The PDK used here is IHP SG13G2 with a modified .lib file: the timing, capacitance and power values were changed, while the .lef, .gds and wire RC files are unchanged. All results below are for the modified .lib, and differ from what the original PDK gives.

--- config.mk ---
export PLATFORM = ihp-sg13g2
export DESIGN_NAME = error_log_writer
export DESIGN_NICKNAME = d
export VERILOG_FILES = /design/src/rtl/error_log_writer_pkg.sv /design/src/rtl/error_log_writer.sv
export SDC_FILE = /design/constraint.sdc
export NUM_CORES = 1
export LEC_CHECK = 0
export ABC_AREA = 1
export ABC_CLOCK_PERIOD_IN_PS = 1000
export BUFFER_PORTS_ARGS = -buffer_cell sg13g2_buf_2
export CAP_MARGIN = 15
export CORE_MARGIN = 24
export CORE_UTILIZATION = 48
export DETAILED_ROUTE_END_ITERATION = 6
export LIB_FILES = /design/modified/sg13g2_stdcell_typ_1p20V_25C.lib
export PLACE_DENSITY = 0.82
export SLEW_MARGIN = 40
export SYNTH_ARGS = -nofsm -noshare
export SYNTH_HDL_FRONTEND = slang
export SYNTH_SLANG_ARGS = --single-unit
--- constraint.sdc ---
create_clock -name clk_i -period 1 [get_ports clk_i]
set_input_delay 0.15 -clock clk_i [delete_from_list [all_inputs] [get_ports clk_i]]
set_output_delay 0.15 -clock clk_i [all_outputs]
set_load 0.01 [all_outputs]
--- src/rtl/error_log_writer_pkg.sv ---
// Shared types and constants for the error log writer.
package error_log_writer_pkg;

    // Record drain sequence: wait for a record, write low word, write high word, publish.
    typedef enum logic [1:0] {
        ST_IDLE   = 2'd0,
        ST_WR_LO  = 2'd1,
        ST_WR_HI  = 2'd2,
        ST_COMMIT = 2'd3
    } state_e;

    localparam int REC_W  = 64;
    localparam int WORD_W = 32;
    localparam int DROP_W = 16;

    localparam logic [DROP_W-1:0] DROP_MAX = {DROP_W{1'b1}};

    // Saturating increment for the dropped-record counter.
    function automatic logic [DROP_W-1:0] drop_inc(input logic [DROP_W-1:0] cnt);
        return (cnt == DROP_MAX) ? cnt : cnt + DROP_W'(1);
    endfunction

endpackage

--- src/rtl/error_log_writer.sv ---
// Drains 64-bit error records from the core error FIFO into a software ring
// buffer as two 32-bit writes (low word first, high word last so the record is
// only complete once its type/flags word lands), tracks the write index,
// counts records dropped while the ring is full and raises a level interrupt.
module error_log_writer
    import error_log_writer_pkg::*;
#(
    parameter int LOG2 = 6
) (
    input  logic                clk_i,
    input  logic                rst_ni,
    input  logic                ena_i,
    input  logic [WORD_W-1:0]   base_i,
    input  logic [LOG2-1:0]     swrptr_i,
    input  logic                valid_i,
    input  logic [REC_W-1:0]    ecd_i,
    output logic                erd_o,
    output logic                mem_req_o,
    input  logic                mem_ack_i,
    output logic [WORD_W-1:0]   mem_addr_o,
    output logic [WORD_W-1:0]   mem_do_o,
    output logic [LOG2-1:0]     wptr_o,
    output logic [DROP_W-1:0]   dropcnt_o,
    output logic                intr_o,
    input  logic                intack_i
);

    state_e              state_q, state_d;
    logic [REC_W-1:0]    rec_q, rec_d;
    logic [LOG2-1:0]     wptr_q, wptr_d;
    logic [DROP_W-1:0]   drop_q, drop_d;
    logic                intr_q, intr_d;

    logic [LOG2-1:0]     wptr_inc;
    logic                ring_full;
    logic [WORD_W-1:0]   slot_off;

    // One slot always stays empty, so full means the next index reaches software's read index.
    assign wptr_inc  = wptr_q + LOG2'(1);
    assign ring_full = (wptr_inc == swrptr_i);
    assign slot_off  = {{(WORD_W-LOG2-3){1'b0}}, wptr_q, 3'b000};

    assign erd_o     = (state_q == ST_IDLE) & ena_i & valid_i;
    assign wptr_o    = wptr_q;
    assign dropcnt_o = drop_q;
    assign intr_o    = intr_q;

    // Memory write decode: address and data follow state, so they hold while waiting for ack.
    always_comb begin
        mem_req_o  = 1'b0;
        mem_addr_o = '0;
        mem_do_o   = '0;
        case (state_q)
            ST_WR_LO: begin
                mem_req_o  = 1'b1;
                mem_addr_o = base_i + slot_off;
                mem_do_o   = rec_q[WORD_W-1:0];
            end
            ST_WR_HI: begin
                mem_req_o  = 1'b1;
                mem_addr_o = base_i + (slot_off | 32'h4);
                mem_do_o   = rec_q[REC_W-1:WORD_W];
            end
            default: ;
        endcase
    end

    // Next-state logic for the drain sequence, index, drop counter and interrupt.
    always_comb begin
        state_d = state_q;
        rec_d   = rec_q;
        wptr_d  = wptr_q;
        drop_d  = drop_q;
        intr_d  = intr_q;

        if (intack_i) begin
            intr_d = 1'b0;
        end

        case (state_q)
            ST_IDLE: begin
                if (erd_o) begin
                    if (ring_full) begin
                        drop_d = drop_inc(drop_q);
                    end else begin
                        rec_d   = ecd_i;
                        state_d = ST_WR_LO;
                    end
                end
            end
            ST_WR_LO: begin
                if (mem_ack_i) begin
                    state_d = ST_WR_HI;
                end
            end
            ST_WR_HI: begin
                if (mem_ack_i) begin
                    state_d = ST_COMMIT;
                end
            end
            ST_COMMIT: begin
                wptr_d  = wptr_inc;
                intr_d  = 1'b1;   // a new commit outranks a simultaneous acknowledge
                state_d = ST_IDLE;
            end
            default: state_d = ST_IDLE;
        endcase
    end

    // State and data registers; reset abandons any partial record.
    always_ff @(posedge clk_i or negedge rst_ni) begin
        if (!rst_ni) begin
            state_q <= ST_IDLE;
            rec_q   <= '0;
            wptr_q  <= '0;
            drop_q  <= '0;
            intr_q  <= 1'b0;
        end else begin
            state_q <= state_d;
            rec_q   <= rec_d;
            wptr_q  <= wptr_d;
            drop_q  <= drop_d;
            intr_q  <= intr_d;
        end
    end

endmodule

--- ihp-sg13g2_excerpts/config.mk ---
# From ihp-sg13g2/config.mk (excerpt)
# The design's config.mk overrides what is set with ?=.
export DONT_USE_CELLS += \
sg13g2_lgcp_1 \
sg13g2_sighold \
sg13g2_slgcp_1 \
sg13g2_dfrbp_2
export MIN_ROUTING_LAYER    ?= Metal2
export MAX_ROUTING_LAYER    ?= Metal5
--- ihp-sg13g2_excerpts/tech.lef ---
# From ihp-sg13g2/lef/sg13g2_tech.lef (excerpt)
LAYER Metal2
  TYPE ROUTING ;
  DIRECTION VERTICAL ;
  PITCH 0.48 ;
  WIDTH 0.20 ;
END Metal2
LAYER Metal3
  TYPE ROUTING ;
  DIRECTION HORIZONTAL ;
  PITCH 0.42 ;
  WIDTH 0.20 ;
END Metal3
LAYER Metal4
  TYPE ROUTING ;
  DIRECTION VERTICAL ;
  PITCH 0.48 ;
  WIDTH 0.20 ;
END Metal4
LAYER Metal5
  TYPE ROUTING ;
  DIRECTION HORIZONTAL ;
  PITCH 0.42 ;
  WIDTH 0.20 ;
END Metal5
# From ihp-sg13g2/lef/sg13g2_stdcell.lef (excerpt)
SITE CoreSite
  CLASS CORE ;
  SIZE 0.48 BY 3.78 ;
END CoreSite
--- ihp-sg13g2_excerpts/setRC.tcl ---
# From ihp-sg13g2/setRC.tcl (excerpt)
# kohm/um and pF/um, for estimates until the routed wires are extracted.
set_layer_rc -layer Metal2 -resistance 2.53519E-03 -capacitance 1.69121E-04
set_layer_rc -layer Metal3 -resistance 1.54329E-03 -capacitance 1.82832E-04
set_layer_rc -layer Metal4 -resistance 6.31424E-04 -capacitance 1.66454E-04
set_layer_rc -layer Metal5 -resistance 6.84051E-04 -capacitance 8.57431E-05
set_wire_rc -signal -resistance 2.07259E-03 -capacitance 1.73072E-04
set_wire_rc -clock -resistance 2.48603E-03 -capacitance 1.44812E-04
--- ihp-sg13g2_excerpts/modified/cells.lib ---
/* modified .lib (not the original values) */
/* Excerpt of the modified library that the flow read. Cells: for some kinds of gate, the type with
   the most total area after synthesis of run 1. Some cells of the worst setup path after layout of
   run 1 are included. Some of that path's arcs have their delay table, with only the index points
   near the path's slews and loads. Where several tables fit an arc's edges, the slowest sets its
   delay; tables that set no delay on this path are left out. Further tables are examples, with
   their first few index points only. Everything else is left out. */
/* /design/modified/sg13g2_stdcell_typ_1p20V_25C.lib (modified) */
library (sg13g2_stdcell_typ_1p20V_25C) {
  delay_model : table_lookup;
  capacitive_load_unit (1,pf);
  leakage_power_unit : "1pW";
  time_unit : "1ns";
  voltage_unit : "1V";
  nom_voltage : 1.2;
  power_lut_template (POWER_7x7ds1) {
    variable_1 : input_transition_time;
    variable_2 : total_output_net_capacitance;
  }
  lu_table_template (TIMING_DELAY_7x7ds1) {
    variable_1 : input_net_transition;
    variable_2 : total_output_net_capacitance;
  }
  power_lut_template (passive_POWER_7x1ds1) {
    variable_1 : input_transition_time;
  }
  cell (sg13g2_a21o_1) {
    area : 12.7008;
    pin (X) {
      direction : "output";
      function : "((A1*A2)+B1)";
      max_capacitance : 0.3;
      timing () {
        related_pin : "B1";
        timing_sense : positive_unate;
        timing_type : combinational;
        when : "(A1 * !A2)";
        cell_rise (TIMING_DELAY_7x7ds1) {
          index_1 ("0.0186, 0.0966");
          index_2 ("0.001, 0.0234");
          values ( \
            "0.0285627, 0.0643583", \
            "0.0469522, 0.0835904" \
          );
        }
      }
    }
    pin (A1) {
      direction : "input";
      capacitance : 0.00293499;
    }
    pin (A2) {
      direction : "input";
      capacitance : 0.00303193;
    }
    pin (B1) {
      direction : "input";
      capacitance : 0.00284216;
    }
  }
  cell (sg13g2_a21oi_1) {
    area : 9.072;
    cell_leakage_power : 127.069;
    pin (Y) {
      direction : "output";
      function : "!((A1*A2)+B1)";
      max_capacitance : 0.3;
    }
    pin (A1) {
      direction : "input";
      capacitance : 0.00325503;
    }
    pin (A2) {
      direction : "input";
      capacitance : 0.00329345;
    }
    pin (B1) {
      direction : "input";
      capacitance : 0.00310855;
    }
  }
  cell (sg13g2_and2_1) {
    area : 9.072;
    cell_leakage_power : 240.818;
    pin (X) {
      direction : "output";
      function : "(A*B)";
      max_capacitance : 0.3;
      timing () {
        related_pin : "A";
        timing_sense : positive_unate;
        timing_type : combinational;
        cell_rise (TIMING_DELAY_7x7ds1) {
          index_1 ("0.0186, 0.0966");
          index_2 ("0.001, 0.0234, 0.039");
          values ( \
            "0.0397785, 0.0810492, 0.107271", \
            "0.0590923, 0.100947, 0.127123" \
          );
        }
      }
    }
    pin (A) {
      direction : "input";
      capacitance : 0.00261884;
    }
    pin (B) {
      direction : "input";
      capacitance : 0.0026122;
    }
  }
  cell (sg13g2_buf_2) {
    area : 9.072;
    pin (X) {
      direction : "output";
      function : "A";
      max_capacitance : 0.6;
      timing () {
        related_pin : "A";
        timing_sense : positive_unate;
        timing_type : combinational;
        cell_rise (TIMING_DELAY_7x7ds1) {
          index_1 ("0.0186, 0.0966");
          index_2 ("0.001, 0.0468");
          values ( \
            "0.0426119, 0.0959135", \
            "0.0710664, 0.125189" \
          );
        }
      }
    }
    pin (A) {
      direction : "input";
      capacitance : 0.00254068;
    }
  }
  cell (sg13g2_buf_8) {
    area : 23.5872;
    cell_leakage_power : 616.494;
    pin (X) {
      direction : "output";
      function : "A";
      max_capacitance : 2.4;
    }
    pin (A) {
      direction : "input";
      capacitance : 0.00830881;
    }
  }
  cell (sg13g2_dfrbpq_1) {
    area : 48.9888;
    cell_leakage_power : 929.139;
    pin (Q) {
      direction : "output";
      function : "IQ";
      max_capacitance : 0.3;
    }
    pin (CLK) {
      direction : "input";
      capacitance : 0.00238192;
      internal_power () {
        rise_power (passive_POWER_7x1ds1) {
          index_1 ("0.0186, 0.0966");
          values ( \
            "0.0132562, 0.0127926" \
          );
        }
      }
    }
    pin (D) {
      direction : "input";
      capacitance : 0.00122087;
    }
    pin (RESET_B) {
      direction : "input";
      capacitance : 0.00437453;
    }
    ff (IQ,IQN) {
      clear : "RESET_B'";
      clocked_on : "CLK";
      next_state : "D";
    }
  }
  cell (sg13g2_dfrbpq_2) {
    area : 50.8032;
    pin (Q) {
      direction : "output";
      function : "IQ";
      max_capacitance : 0.6;
      timing () {
        related_pin : "CLK";
        timing_sense : non_unate;
        timing_type : rising_edge;
        cell_rise (TIMING_DELAY_7x7ds1) {
          index_1 ("0.0186, 0.0966");
          index_2 ("0.001, 0.0468");
          values ( \
            "0.154081, 0.220105", \
            "0.188626, 0.254642" \
          );
        }
      }
    }
    pin (CLK) {
      direction : "input";
      capacitance : 0.00238999;
    }
    pin (D) {
      direction : "input";
      capacitance : 0.00122402;
    }
    pin (RESET_B) {
      direction : "input";
      capacitance : 0.00441242;
    }
    ff (IQ,IQN) {
      clear : "RESET_B'";
      clocked_on : "CLK";
      next_state : "D";
    }
  }
  cell (sg13g2_inv_1) {
    area : 5.4432;
    cell_leakage_power : 63.6332;
    pin (Y) {
      direction : "output";
      function : "!(A)";
      max_capacitance : 0.3;
    }
    pin (A) {
      direction : "input";
      capacitance : 0.00335492;
    }
  }
  cell (sg13g2_inv_2) {
    area : 7.2576;
    pin (Y) {
      direction : "output";
      function : "!(A)";
      max_capacitance : 0.6;
      timing () {
        related_pin : "A";
        timing_sense : negative_unate;
        timing_type : combinational;
        cell_fall (TIMING_DELAY_7x7ds1) {
          index_1 ("0.0186, 0.0966, 0.174");
          index_2 ("0.001, 0.0468");
          values ( \
            "0.0105547, 0.0437168", \
            "0.020873, 0.0715219", \
            "0.0262069, 0.0922259" \
          );
        }
      }
    }
    pin (A) {
      direction : "input";
      capacitance : 0.00663961;
    }
  }
  cell (sg13g2_nand2_1) {
    area : 7.2576;
    cell_leakage_power : 117.806;
    pin (Y) {
      direction : "output";
      function : "!(A*B)";
      max_capacitance : 0.3;
      timing () {
        related_pin : "B";
        timing_sense : negative_unate;
        timing_type : combinational;
        cell_fall (TIMING_DELAY_7x7ds1) {
          index_1 ("0.0186, 0.0966");
          index_2 ("0.001, 0.0234");
          values ( \
            "0.0231402, 0.0845955", \
            "0.0393983, 0.10894" \
          );
        }
      }
      internal_power () {
        related_pin : "B";
        rise_power (POWER_7x7ds1) {
          index_1 ("0.0186, 0.0966, 0.174");
          index_2 ("0.001, 0.0234, 0.039");
          values ( \
            "0.00163043, 0.00175375, 0.00173312", \
            "0.00150292, 0.00163996, 0.00164431", \
            "0.00160016, 0.00158842, 0.00161944" \
          );
        }
      }
    }
    pin (A) {
      direction : "input";
      capacitance : 0.00288593;
    }
    pin (B) {
      direction : "input";
      capacitance : 0.00297812;
    }
  }
  cell (sg13g2_nor2_1) {
    area : 7.2576;
    cell_leakage_power : 160.872;
    pin (Y) {
      direction : "output";
      function : "!(A+B)";
      max_capacitance : 0.3;
    }
    pin (A) {
      direction : "input";
      capacitance : 0.0031319;
    }
    pin (B) {
      direction : "input";
      capacitance : 0.00300663;
    }
  }
  cell (sg13g2_nor2_2) {
    area : 10.8864;
    pin (Y) {
      direction : "output";
      function : "!(A+B)";
      max_capacitance : 0.3;
      timing () {
        related_pin : "B";
        timing_sense : negative_unate;
        timing_type : combinational;
        cell_rise (TIMING_DELAY_7x7ds1) {
          index_1 ("0.0186, 0.0966");
          index_2 ("0.001, 0.0234, 0.039");
          values ( \
            "0.0189471, 0.0605835, 0.0884347", \
            "0.0314668, 0.0812776, 0.109754" \
          );
        }
      }
    }
    pin (A) {
      direction : "input";
      capacitance : 0.00597742;
    }
    pin (B) {
      direction : "input";
      capacitance : 0.00577245;
    }
  }
  cell (sg13g2_o21ai_1) {
    area : 9.072;
    cell_leakage_power : 154.501;
    pin (Y) {
      direction : "output";
      function : "!((A1+A2)*B1)";
      max_capacitance : 0.3;
      timing () {
        related_pin : "B1";
        timing_sense : negative_unate;
        timing_type : combinational;
        when : "(!A1 * A2)";
        cell_rise (TIMING_DELAY_7x7ds1) {
          index_1 ("0.0186, 0.0966");
          index_2 ("0.001, 0.0234");
          values ( \
            "0.0144162, 0.0571247", \
            "0.0274956, 0.0809908" \
          );
        }
      }
      internal_power () {
        related_pin : "B1";
        rise_power (POWER_7x7ds1) {
          index_1 ("0.0186, 0.0966");
          index_2 ("0.001, 0.0234, 0.039");
          values ( \
            "0.00158805, 0.00206962, 0.00206247", \
            "0.00144423, 0.0018483, 0.00188484" \
          );
        }
      }
    }
    pin (A1) {
      direction : "input";
      capacitance : 0.00313554;
    }
    pin (A2) {
      direction : "input";
      capacitance : 0.00310676;
    }
    pin (B1) {
      direction : "input";
      capacitance : 0.00298496;
    }
  }
  cell (sg13g2_xnor2_1) {
    area : 14.5152;
    cell_leakage_power : 309.68;
    pin (Y) {
      direction : "output";
      function : "!(A^B)";
      max_capacitance : 0.3;
      timing () {
        related_pin : "A";
        timing_sense : non_unate;
        timing_type : combinational;
        cell_rise (TIMING_DELAY_7x7ds1) {
          index_1 ("0.0186, 0.0966, 0.174");
          index_2 ("0.001, 0.0234");
          values ( \
            "0.0369893, 0.126762", \
            "0.0557177, 0.148636", \
            "0.0673521, 0.16753" \
          );
        }
      }
    }
    pin (A) {
      direction : "input";
      capacitance : 0.0062964;
    }
    pin (B) {
      direction : "input";
      capacitance : 0.00569891;
    }
  }
}
Results with the modified .lib:
======== Cells and area after synthesis of run 1, for the excerpt's cell types ========
cells by type
  cell type                      number  area of all instances (um^2)
  dfrbpq_1                       89      4360.0
  o21ai_1                        153     1388.0
  nand2_1                        151     1095.9
  inv_1                          135     734.8
  a21oi_1                        65      589.7
  nor2_1                         65      471.7
  xnor2_1                        24      348.4
  nor2_2                         16      174.2
  buf_8                          5       117.9
  buf_2                          11      99.8
  a21o_1                         5       63.5
  and2_1                         2       18.1
  inv_2                          2       14.5
  types not in the excerpt (14)  103     1075.9
  total                          826     10552.6

======== Slew, load and delay along the final worst setup path of run 1 ========
Loads are pin plus wire capacitance. Wire resistance can move a delay away from a plain table lookup.
launch
  kind .................................... register -> output
  clock arrival at the launching flip-flop .. 0.2087 ns
arcs
  cell type  pins      transitions   input wire delay (ns)  input slew (ns)  fanout  load capacitance (pF)  cell delay (ns)  output arrival (ns)
  dfrbpq_2   CLK to Q  rise to rise  0.0000                 0.0202           3       0.0164                 0.1769           0.3856
  nand2_2    A to Y    rise to fall  0.0001                 0.0424           4       0.0198                 0.0514           0.4370
  buf_1      A to X    fall to fall  0.0001                 0.0471           1       0.0066                 0.0598           0.4969
  a21oi_1    A2 to Y   fall to rise  0.0001                 0.0232           2       0.0140                 0.0719           0.5688
  nand2_1    B to Y    rise to fall  0.0002                 0.0744           1       0.0073                 0.0538           0.6228
  o21ai_1    B1 to Y   fall to rise  0.0001                 0.0380           1       0.0114                 0.0386           0.6615
  a21oi_2    B1 to Y   rise to fall  0.0002                 0.0787           3       0.0148                 0.0309           0.6925
  nor2_2     B to Y    fall to rise  0.0003                 0.0380           2       0.0125                 0.0444           0.7373
  buf_2      A to X    rise to rise  0.0001                 0.0424           2       0.0145                 0.0670           0.8043
  inv_2      A to Y    rise to fall  0.0002                 0.0308           2       0.0141                 0.0223           0.8269
  nor2_2     A to Y    fall to rise  0.0003                 0.0175           3       0.0194                 0.0570           0.8842
  inv_2      A to Y    rise to fall  0.0003                 0.0600           2       0.0135                 0.0275           0.9120
  nand2_2    A to Y    fall to rise  0.0001                 0.0199           2       0.0099                 0.0222           0.9343
  buf_2      A to X    rise to rise  0.0001                 0.0273           1       0.0090                 0.0551           0.9896
  a21o_1     B1 to X   rise to rise  0.0002                 0.0227           1       0.0063                 0.0381           1.0278
  o21ai_1    B1 to Y   rise to fall  0.0001                 0.0216           1       0.0095                 0.0371           1.0649
  buf_2      A to X    fall to fall  0.0001                 0.0394           1       0.0144                 0.0674           1.1325
end of the path
  arrival ................................. 1.1327 ns
  data required time ...................... 0.8500 ns
  slack ................................... -0.2827 ns

Results with the modified .lib:
==> results.md, run 1 <==
* Antenna cells at 0
* Routed wire length per instance at 27.6 µm
* Filler Cells Inserted at 871
* Share of layout cells above drive strength 1 at 37.0%
* Failing checks: max-fanout violations, negative setup slack
* Pins over their slew limit at 0
* Final hold vios at 0
* Clock Latency Late Sink at 0.21 ns
* Largest net degree at the start of global routing at 17
* Pre-Repair DR Iteration Count at 5
* Worst Tran Pin Value at 0.176 ns
* Synth Cell Area at 0.0106 mm²
* First-pass GRT wire length at 49,000 µm
* Initial antenna violation count at 0
* Num CTS Buffers at 17
* Port Buf Inserts at 196
* Fmax at 780 MHz
* Final setup viols at 109
* Period utilisation layout at 128%
* Synth top area share at 41.3%
* Clk buf depth at 2
* Main area contributors after synthesis: dfrbpq_1, o21ai_1, nand2_1
* Layout area overhead at 52.7%
* WP data required at 0.85 ns
* Top cells by count, synth: o21ai_1, nand2_1, inv_1
* Final Core Density at 75.9%
* Min Tclk post-route at 1.28 ns
* Warnings from Yosys at 1
* Initial DRC count at 645
* Register share of total power at 44.0%
* WS Path Type: reg -> out
* Yosys cell types at 27
* Cells after Synth at 826
* Row count at 38
* Core box area at 0.0212 mm²
* P_sw at 5920 µW
* Final WS setup at -0.283 ns
* MaxCap Viol Count at 0
* Static Leak at 0.611 µW
* Post-Syn Nets at 934
* Crit end category: output pin
* Placer congestion estimate at 0.599
* Initial Util at 49.7%
* Main synth FF type: dfrbpq_1
* Nets@finish at 1,332
* Grt ovf at 0
* CP Launch Type: flip-flop
* Final wirelength at 33,900 µm
* Final Skew at 0.00354 ns
* Max-fanout violation count at 1
* Top-count cell post-synth: o21ai_1
* Post-Syn Area per Cell at 12.8 µm²
* Htree depth at 4
* Clk pin slew, worst setup/hold paths at 0.02 ns
* HPWL Detailed at 22,600 µm
* Clock root cell: buf_8
* Die W at 196 µm
* Sw Ratio at 29.1%
* I/O pins at 197
* DR DRC count at 0
* Crit path max fanout at 4
* Power per cell area at 1260 mW/mm²
* Slew HR at 93.0%
* Die height at 196 µm
* Die area at 0.0385 mm²
* Vias in the first global route at 6,864
* Synthesized flop and latch total at 89
* Cts hold-fix bufs at 0
* Status: finished with violations
* N_taps at 0
* HP Class: in -> reg
* Internal at 14,500 µW
* Antenna Violating Nets Remaining at 0
* Synth area leader: dfrbpq_1
* Via Count at 7,230
* GRT Util Overall at 11.0%
* Sequential element share of the synthesized area at 41.3%
* Comb pwr share at 38.5%
* Clock power share at 17.5%
* CTS sink count at 89
* Hold Slack at 0.0401 ns
* Maximum vdd drop at 0.0269 V
* CTS tree: done
* RSZ-0062 raised after global routing: yes
* Worst Path Arrival at 1.13 ns
* Via-to-Cell Ratio at 5.88
## cell families (layout without fill, tap and decap cells)
| group | after synthesis | count (layout) | synth area share, % |
|---|---|---|---|
| and+or+nand+nor | 309 | 309 | 24.0 |
| AOI/OAI and AO/OA | 225 | 225 | 19.6 |
| buffers and inverters | 172 | 575 | 10.8 |
| DFF | 89 | 89 | 41.3 |
| xor gates and xnor gates | 31 | 31 | 4.26 |
## through the flow
step                cells  setup slack (ns)  setup TNS [ns]  area (µm²)  power [µW]
global route         1229            -0.345          -21.19       16100       21300
finish               1229            -0.283          -12.94       16100       20400
detailed placement   1149           -0.0679           -2.67       13400       14800
floorplan             826           0.00104               0       10600       12000
CTS                  1208            -0.214           -9.01       15700       19300
global placement     1149           -0.0430           -1.12       13400       14600
## layout by cell type, fill, tap and decap left out, types with 10 or more instances in the layout
cell and n:
a21oi_1 47, inv_2 10, buf_1 144, nor2_2 39, nor3_2 20, dfrbpq_1 83, nand2_1 92, xnor2_1 24
buf_2 225, o21ai_1 153, nor2_1 42, inv_1 126, buf_8 26, nand2_2 63, nand3_1 16, a21oi_2 20
nor3_1 10, buf_16 36
## timing repair
item / in CTS / in global routing
setup buffers: 37 / 27
endpoints found under the setup margin: 126 / 143
hold endpoints to repair: 0 / 0
gates resized for setup: 166 / 66
pin swaps: 44 / 27
## state kept, by name, summed over array words and instances, names as in the netlist
| name | flops |
|---|---|
| dropcnt_o | 16 |
| intr_o | 1 |
| rec_q | 64 |
| state_q | 2 |
| wptr_o | 6 |
## critical path, stage by stage, from the launching register on
cell and delay, ns:
dfrbpq_2 0.18, nand2_2 0.05, buf_1 0.06, a21oi_1 0.07
nand2_1 0.05, o21ai_1 0.04, a21oi_2 0.03, nor2_2 0.04
buf_2 0.07, inv_2 0.02, nor2_2 0.06, inv_2 0.03
nand2_2 0.02, buf_2 0.06, a21o_1 0.04, o21ai_1 0.04
buf_2 0.07
## worst paths after layout
path,from,slack [ns],cells past startpoint,end
min,intack_i,0.04,2,intr_o
max reg2reg,wptr_o[1],-0.18,17,wptr_o[3]
max,wptr_o[3],-0.28,16,mem_addr_o[15]
min reg2reg,rec_q[33],0.23,2,rec_q[33]
max in group asynchronous,rst_ni,0.57,3,rec_q[18]
min in group asynchronous,rst_ni,0.20,2,rec_q[56]
## per-layer routing
layer	share of wire, %	wire length [µm]	track usage [%]	vias to the layer above
Metal5	0.047	16	0	-
Metal4	7.0	2370	0.377	4
Metal3	40	13500	15.7	364
Metal2	53	18000	29.5	3338
Metal1	-	-	-	3524
## area by class of cell
class / instances / area [µm²] / area share [%]
multi-input combinational: 565 / 5540 / 34.4
timing repair buffer: 414 / 4620 / 28.7
sequential: 89 / 4370 / 27.1
clock buffer: 24 / 813 / 5.04
inverter: 137 / 769 / 4.77
## power by group through the flow
| stage | combinational, µW | clock [µW] | sequential, µW |
|---|---|---|---|
| after floorplan | 3160 | 0 | 8830 |
| after global placement | 5790 | 0 | 8820 |
| after detailed placement | 5910 | 0 | 8850 |
| after CTS | 6900 | 3550 | 8860 |
| after global routing | 8530 | 3740 | 9060 |
| final | 7850 | 3570 | 8960 |
(Power assumes the default switching activity.)
==> run 2: changes to the inputs <==
ABC_CLOCK_PERIOD_IN_PS = 1200   (was 1000)
CORE_UTILIZATION = 54   (was 48)
CTS_CLUSTER_DIAMETER = 200   (was unset)
PLACE_DENSITY = unset   (was 0.82)
PLACE_DENSITY_LB_ADDON = 0.15   (was unset)
clock period = 1.2 ns   (was 1 ns; I/O delays follow)
Results with the modified .lib:
==> results.md, run 2 (synthesized netlist as in run 1, its figures left out) <==
* Worst reg2reg path depth at 14 (-3)
* Final WS setup at -0.0629 ns (+0.220 ns)
* DR WL Metal4 at 978 µm (-59%)
* First-pass GRT wire length at 40,000 µm (-18%)
* Pins over their slew limit at 0 (unchanged)
* GRT Util Overall at 9.76% (-1.2 points)
* Grt ovf at 0 (unchanged)
* I/O pins at 197 (unchanged)
* Min Tclk post-route at 1.26 ns
* Clk pin slew, worst setup/hold paths at 0.02 ns (about the same)
* Clock Latency Late Sink at 0.21 ns (about the same)
* Max reg flops at 64 (unchanged)
* Pre-Repair DR Iteration Count at 5 (unchanged)
* Max-fanout violation count at 1 (unchanged)
* Placer congestion estimate at 0.597 (-0.38%)
* Hold path cells at 2 (unchanged)
* Post-layout instance area at 0.0141 mm² (-13%)
* R2R Setup Slk at 0.02 ns (+0.20 ns)
* Die height at 188 µm (-4.3%)
* Setup crit end: mem_addr_o[28]
* Tot Pwr at 15,200 µW (-25%)
* Period utilisation layout at 105%
* Maximum vdd drop at 0.0326 V (+21%)
* Core box area at 0.0190 mm² (-10%)
* Port Buf Inserts at 196 (unchanged)
* R2R Path End: rec_q[24]
* DR DRC count at 0 (unchanged)
* Worst r2r src: wptr_o[1]
* Htree depth at 4 (unchanged)
* CTS sink count at 89 (unchanged)
* Status: finished with violations
* Failing checks: max-fanout violations, negative setup slack
* MaxCap Viol Count at 0 (unchanged)
* Clock root cell: buf_8
* Metal3 WL post-DR at 12,100 µm (-10%)
* Initial DRC count at 352 (-45%)
* CP Launch Point: wptr_o[1]
* Filler Cells Inserted at 963 (+11%)
* CP Launch Type: flip-flop
* Cts hold-fix bufs at 0 (unchanged)
* RSZ-0062 raised after global routing: yes
* Crit end category: output pin
* DP Area at 0.0126 mm² (-5.9%)
* Fin Setup TNS at -0.541 ns (+12.40 ns)
* Layout area overhead at 33.3%
* Final setup viols at 19 (-83%)
* Commonest non-fill, non-tap cell in the layout: buf_2
* Most frequent cells in the layout: buf_2, o21ai_1, nand2_1
* Vias in the first global route at 6,094 (-11%)
* Power per cell area at 1080 mW/mm² (-14%)
* Biggest register: rec_q
* Via-to-Cell Ratio at 5.54 (-5.8%)
* Nets@finish at 1,240 (-6.9%)
* HP Class: in -> reg
* Antenna cells at 0 (unchanged)
* Worst Path Arrival at 1.08 ns (-0.05 ns)
* WS Path Type: reg -> out
* Crit path max-delay cell type: dfrbpq_2
* Clk buf depth at 2 (unchanged)
* Die W at 188 µm (-4.3%)
* Die area at 0.0353 mm² (-8.5%)
* WP data required at 1.02 ns (+0.17 ns)
* Fmax at 792 MHz
* Final Core Density at 74.0% (-1.9 points)
* Crit path max fanout at 4 (unchanged)
* HPWL Detailed at 21,300 µm (-5.6%)
* Row count at 36 (-5.3%)
* Largest net degree at the start of global routing at 17 (unchanged)
* Slew HR at 93.4% (+0.39 points)
* Initial antenna violation count at 0 (unchanged)
* CTS tree: done
* Wire length on Metal2 at 13,700 µm (-24%)
* Worst path cell trace: nand2_2, buf_2, o21ai_1, a21oi_2, o21ai_1, nand2_2, buf_1, nor2_2, inv_2, nor2b_2, nand2_2, a21oi_1, o21ai_1, nand2_1, buf_2
* Final hold vios at 0 (unchanged)
* Routed wire length per instance at 23.5 µm (-15%)
* Via Count at 6,298 (-13%)
* Share of layout cells above drive strength 1 at 29.6% (-7.4 points)
* Static Leak at 0.515 µW (-16%)
* Worst Tran Pin Value at 0.167 ns (-0.00982 ns)
* Num CTS Buffers at 17 (unchanged)
* Antenna Violating Nets Remaining at 0 (unchanged)
* Initial Util at 55.5% (+5.8 points)
* N_taps at 0 (unchanged)
* Final Skew at 0.00480 ns (+0.00126 ns)
* Largest stage delay on the critical path at 0.18 ns (about the same)
* Final wirelength at 26,700 µm (-21%)
==> run 2: cell types whose count changed in the layout (fill, tap and decap cells not counted), sizes merged <==
cell / before / now
buf: 438 / 346
==> run 2: final cells by class <==
| class | instances | area [µm²] | area share, % |
|---|---|---|---|
| Multi-Input combinational cell | 565 | 5230 | 37.2 |
| Sequential cell | 89 | 4370 | 31.1 |
| Clock buffer | 24 | 813 | 5.78 |
| Inverter | 137 | 758 | 5.39 |
| Timing Repair Buffer | 322 | 2890 | 20.6 |
==> run 2: through the flow <==
| stage | std cells | hold WS (ns) | setup slack (ns) |
|---|---|---|---|
| after floorplan | 826 | 0.220 | 0.193 |
| after global placement | 1067 | 0.226 | 0.0363 |
| after detailed placement | 1067 | 0.228 | 0.0326 |
| after CTS | 1119 | 0.0642 | -0.0449 |
| after global routing | 1137 | 0.0599 | -0.172 |
| final | 1137 | 0.0788 | -0.0629 |
==> run 2: power by group <==
group          internal (µW)  switching (µW)
Clock                   2070             838
Sequential              6960             427
Combinational           2070            2850
Total                  11100            4110
==> run 2: critical path, delay by kind of cell (launching register included) <==
kind,cells,cell delay (ns)
buffers and inverters,4,0.21
AND/OR/NAND/NOR,6,0.27
flip-flops,1,0.18
AO/OA/AOI/OAI,5,0.22
==> run 2: what timing repair did <==
action | CTS | global route
cloned | 0 | 0
resized for setup | 36 | 43
endpoints found under the hold margin | 0 | 0
setup endpoints to repair | 22 | 92
pin swaps | 13 | 25
setup buffers | 29 | 21
==> run 2: worst min path at each step <==
stage / startpoint / endpoint / slack (ns)
floorplan: rec_q[32] / rec_q[32] / 0.22
global placement: intr_o / intr_o / 0.23
detailed placement: rec_q[53] / rec_q[53] / 0.23
CTS: ecd_i[21] / rec_q[21] / 0.06
global route: ecd_i[53] / rec_q[53] / 0.06
finish: intack_i / intr_o / 0.08
==> run 2: metal layers <==
metal	vias to the layer above	global-route usage, %	part of all wire (%)
Metal1	3337	-	-
Metal2	2791	23.9	51
Metal3	168	16.0	45
Metal4	2	0	3.7
Metal5	-	0	0.037
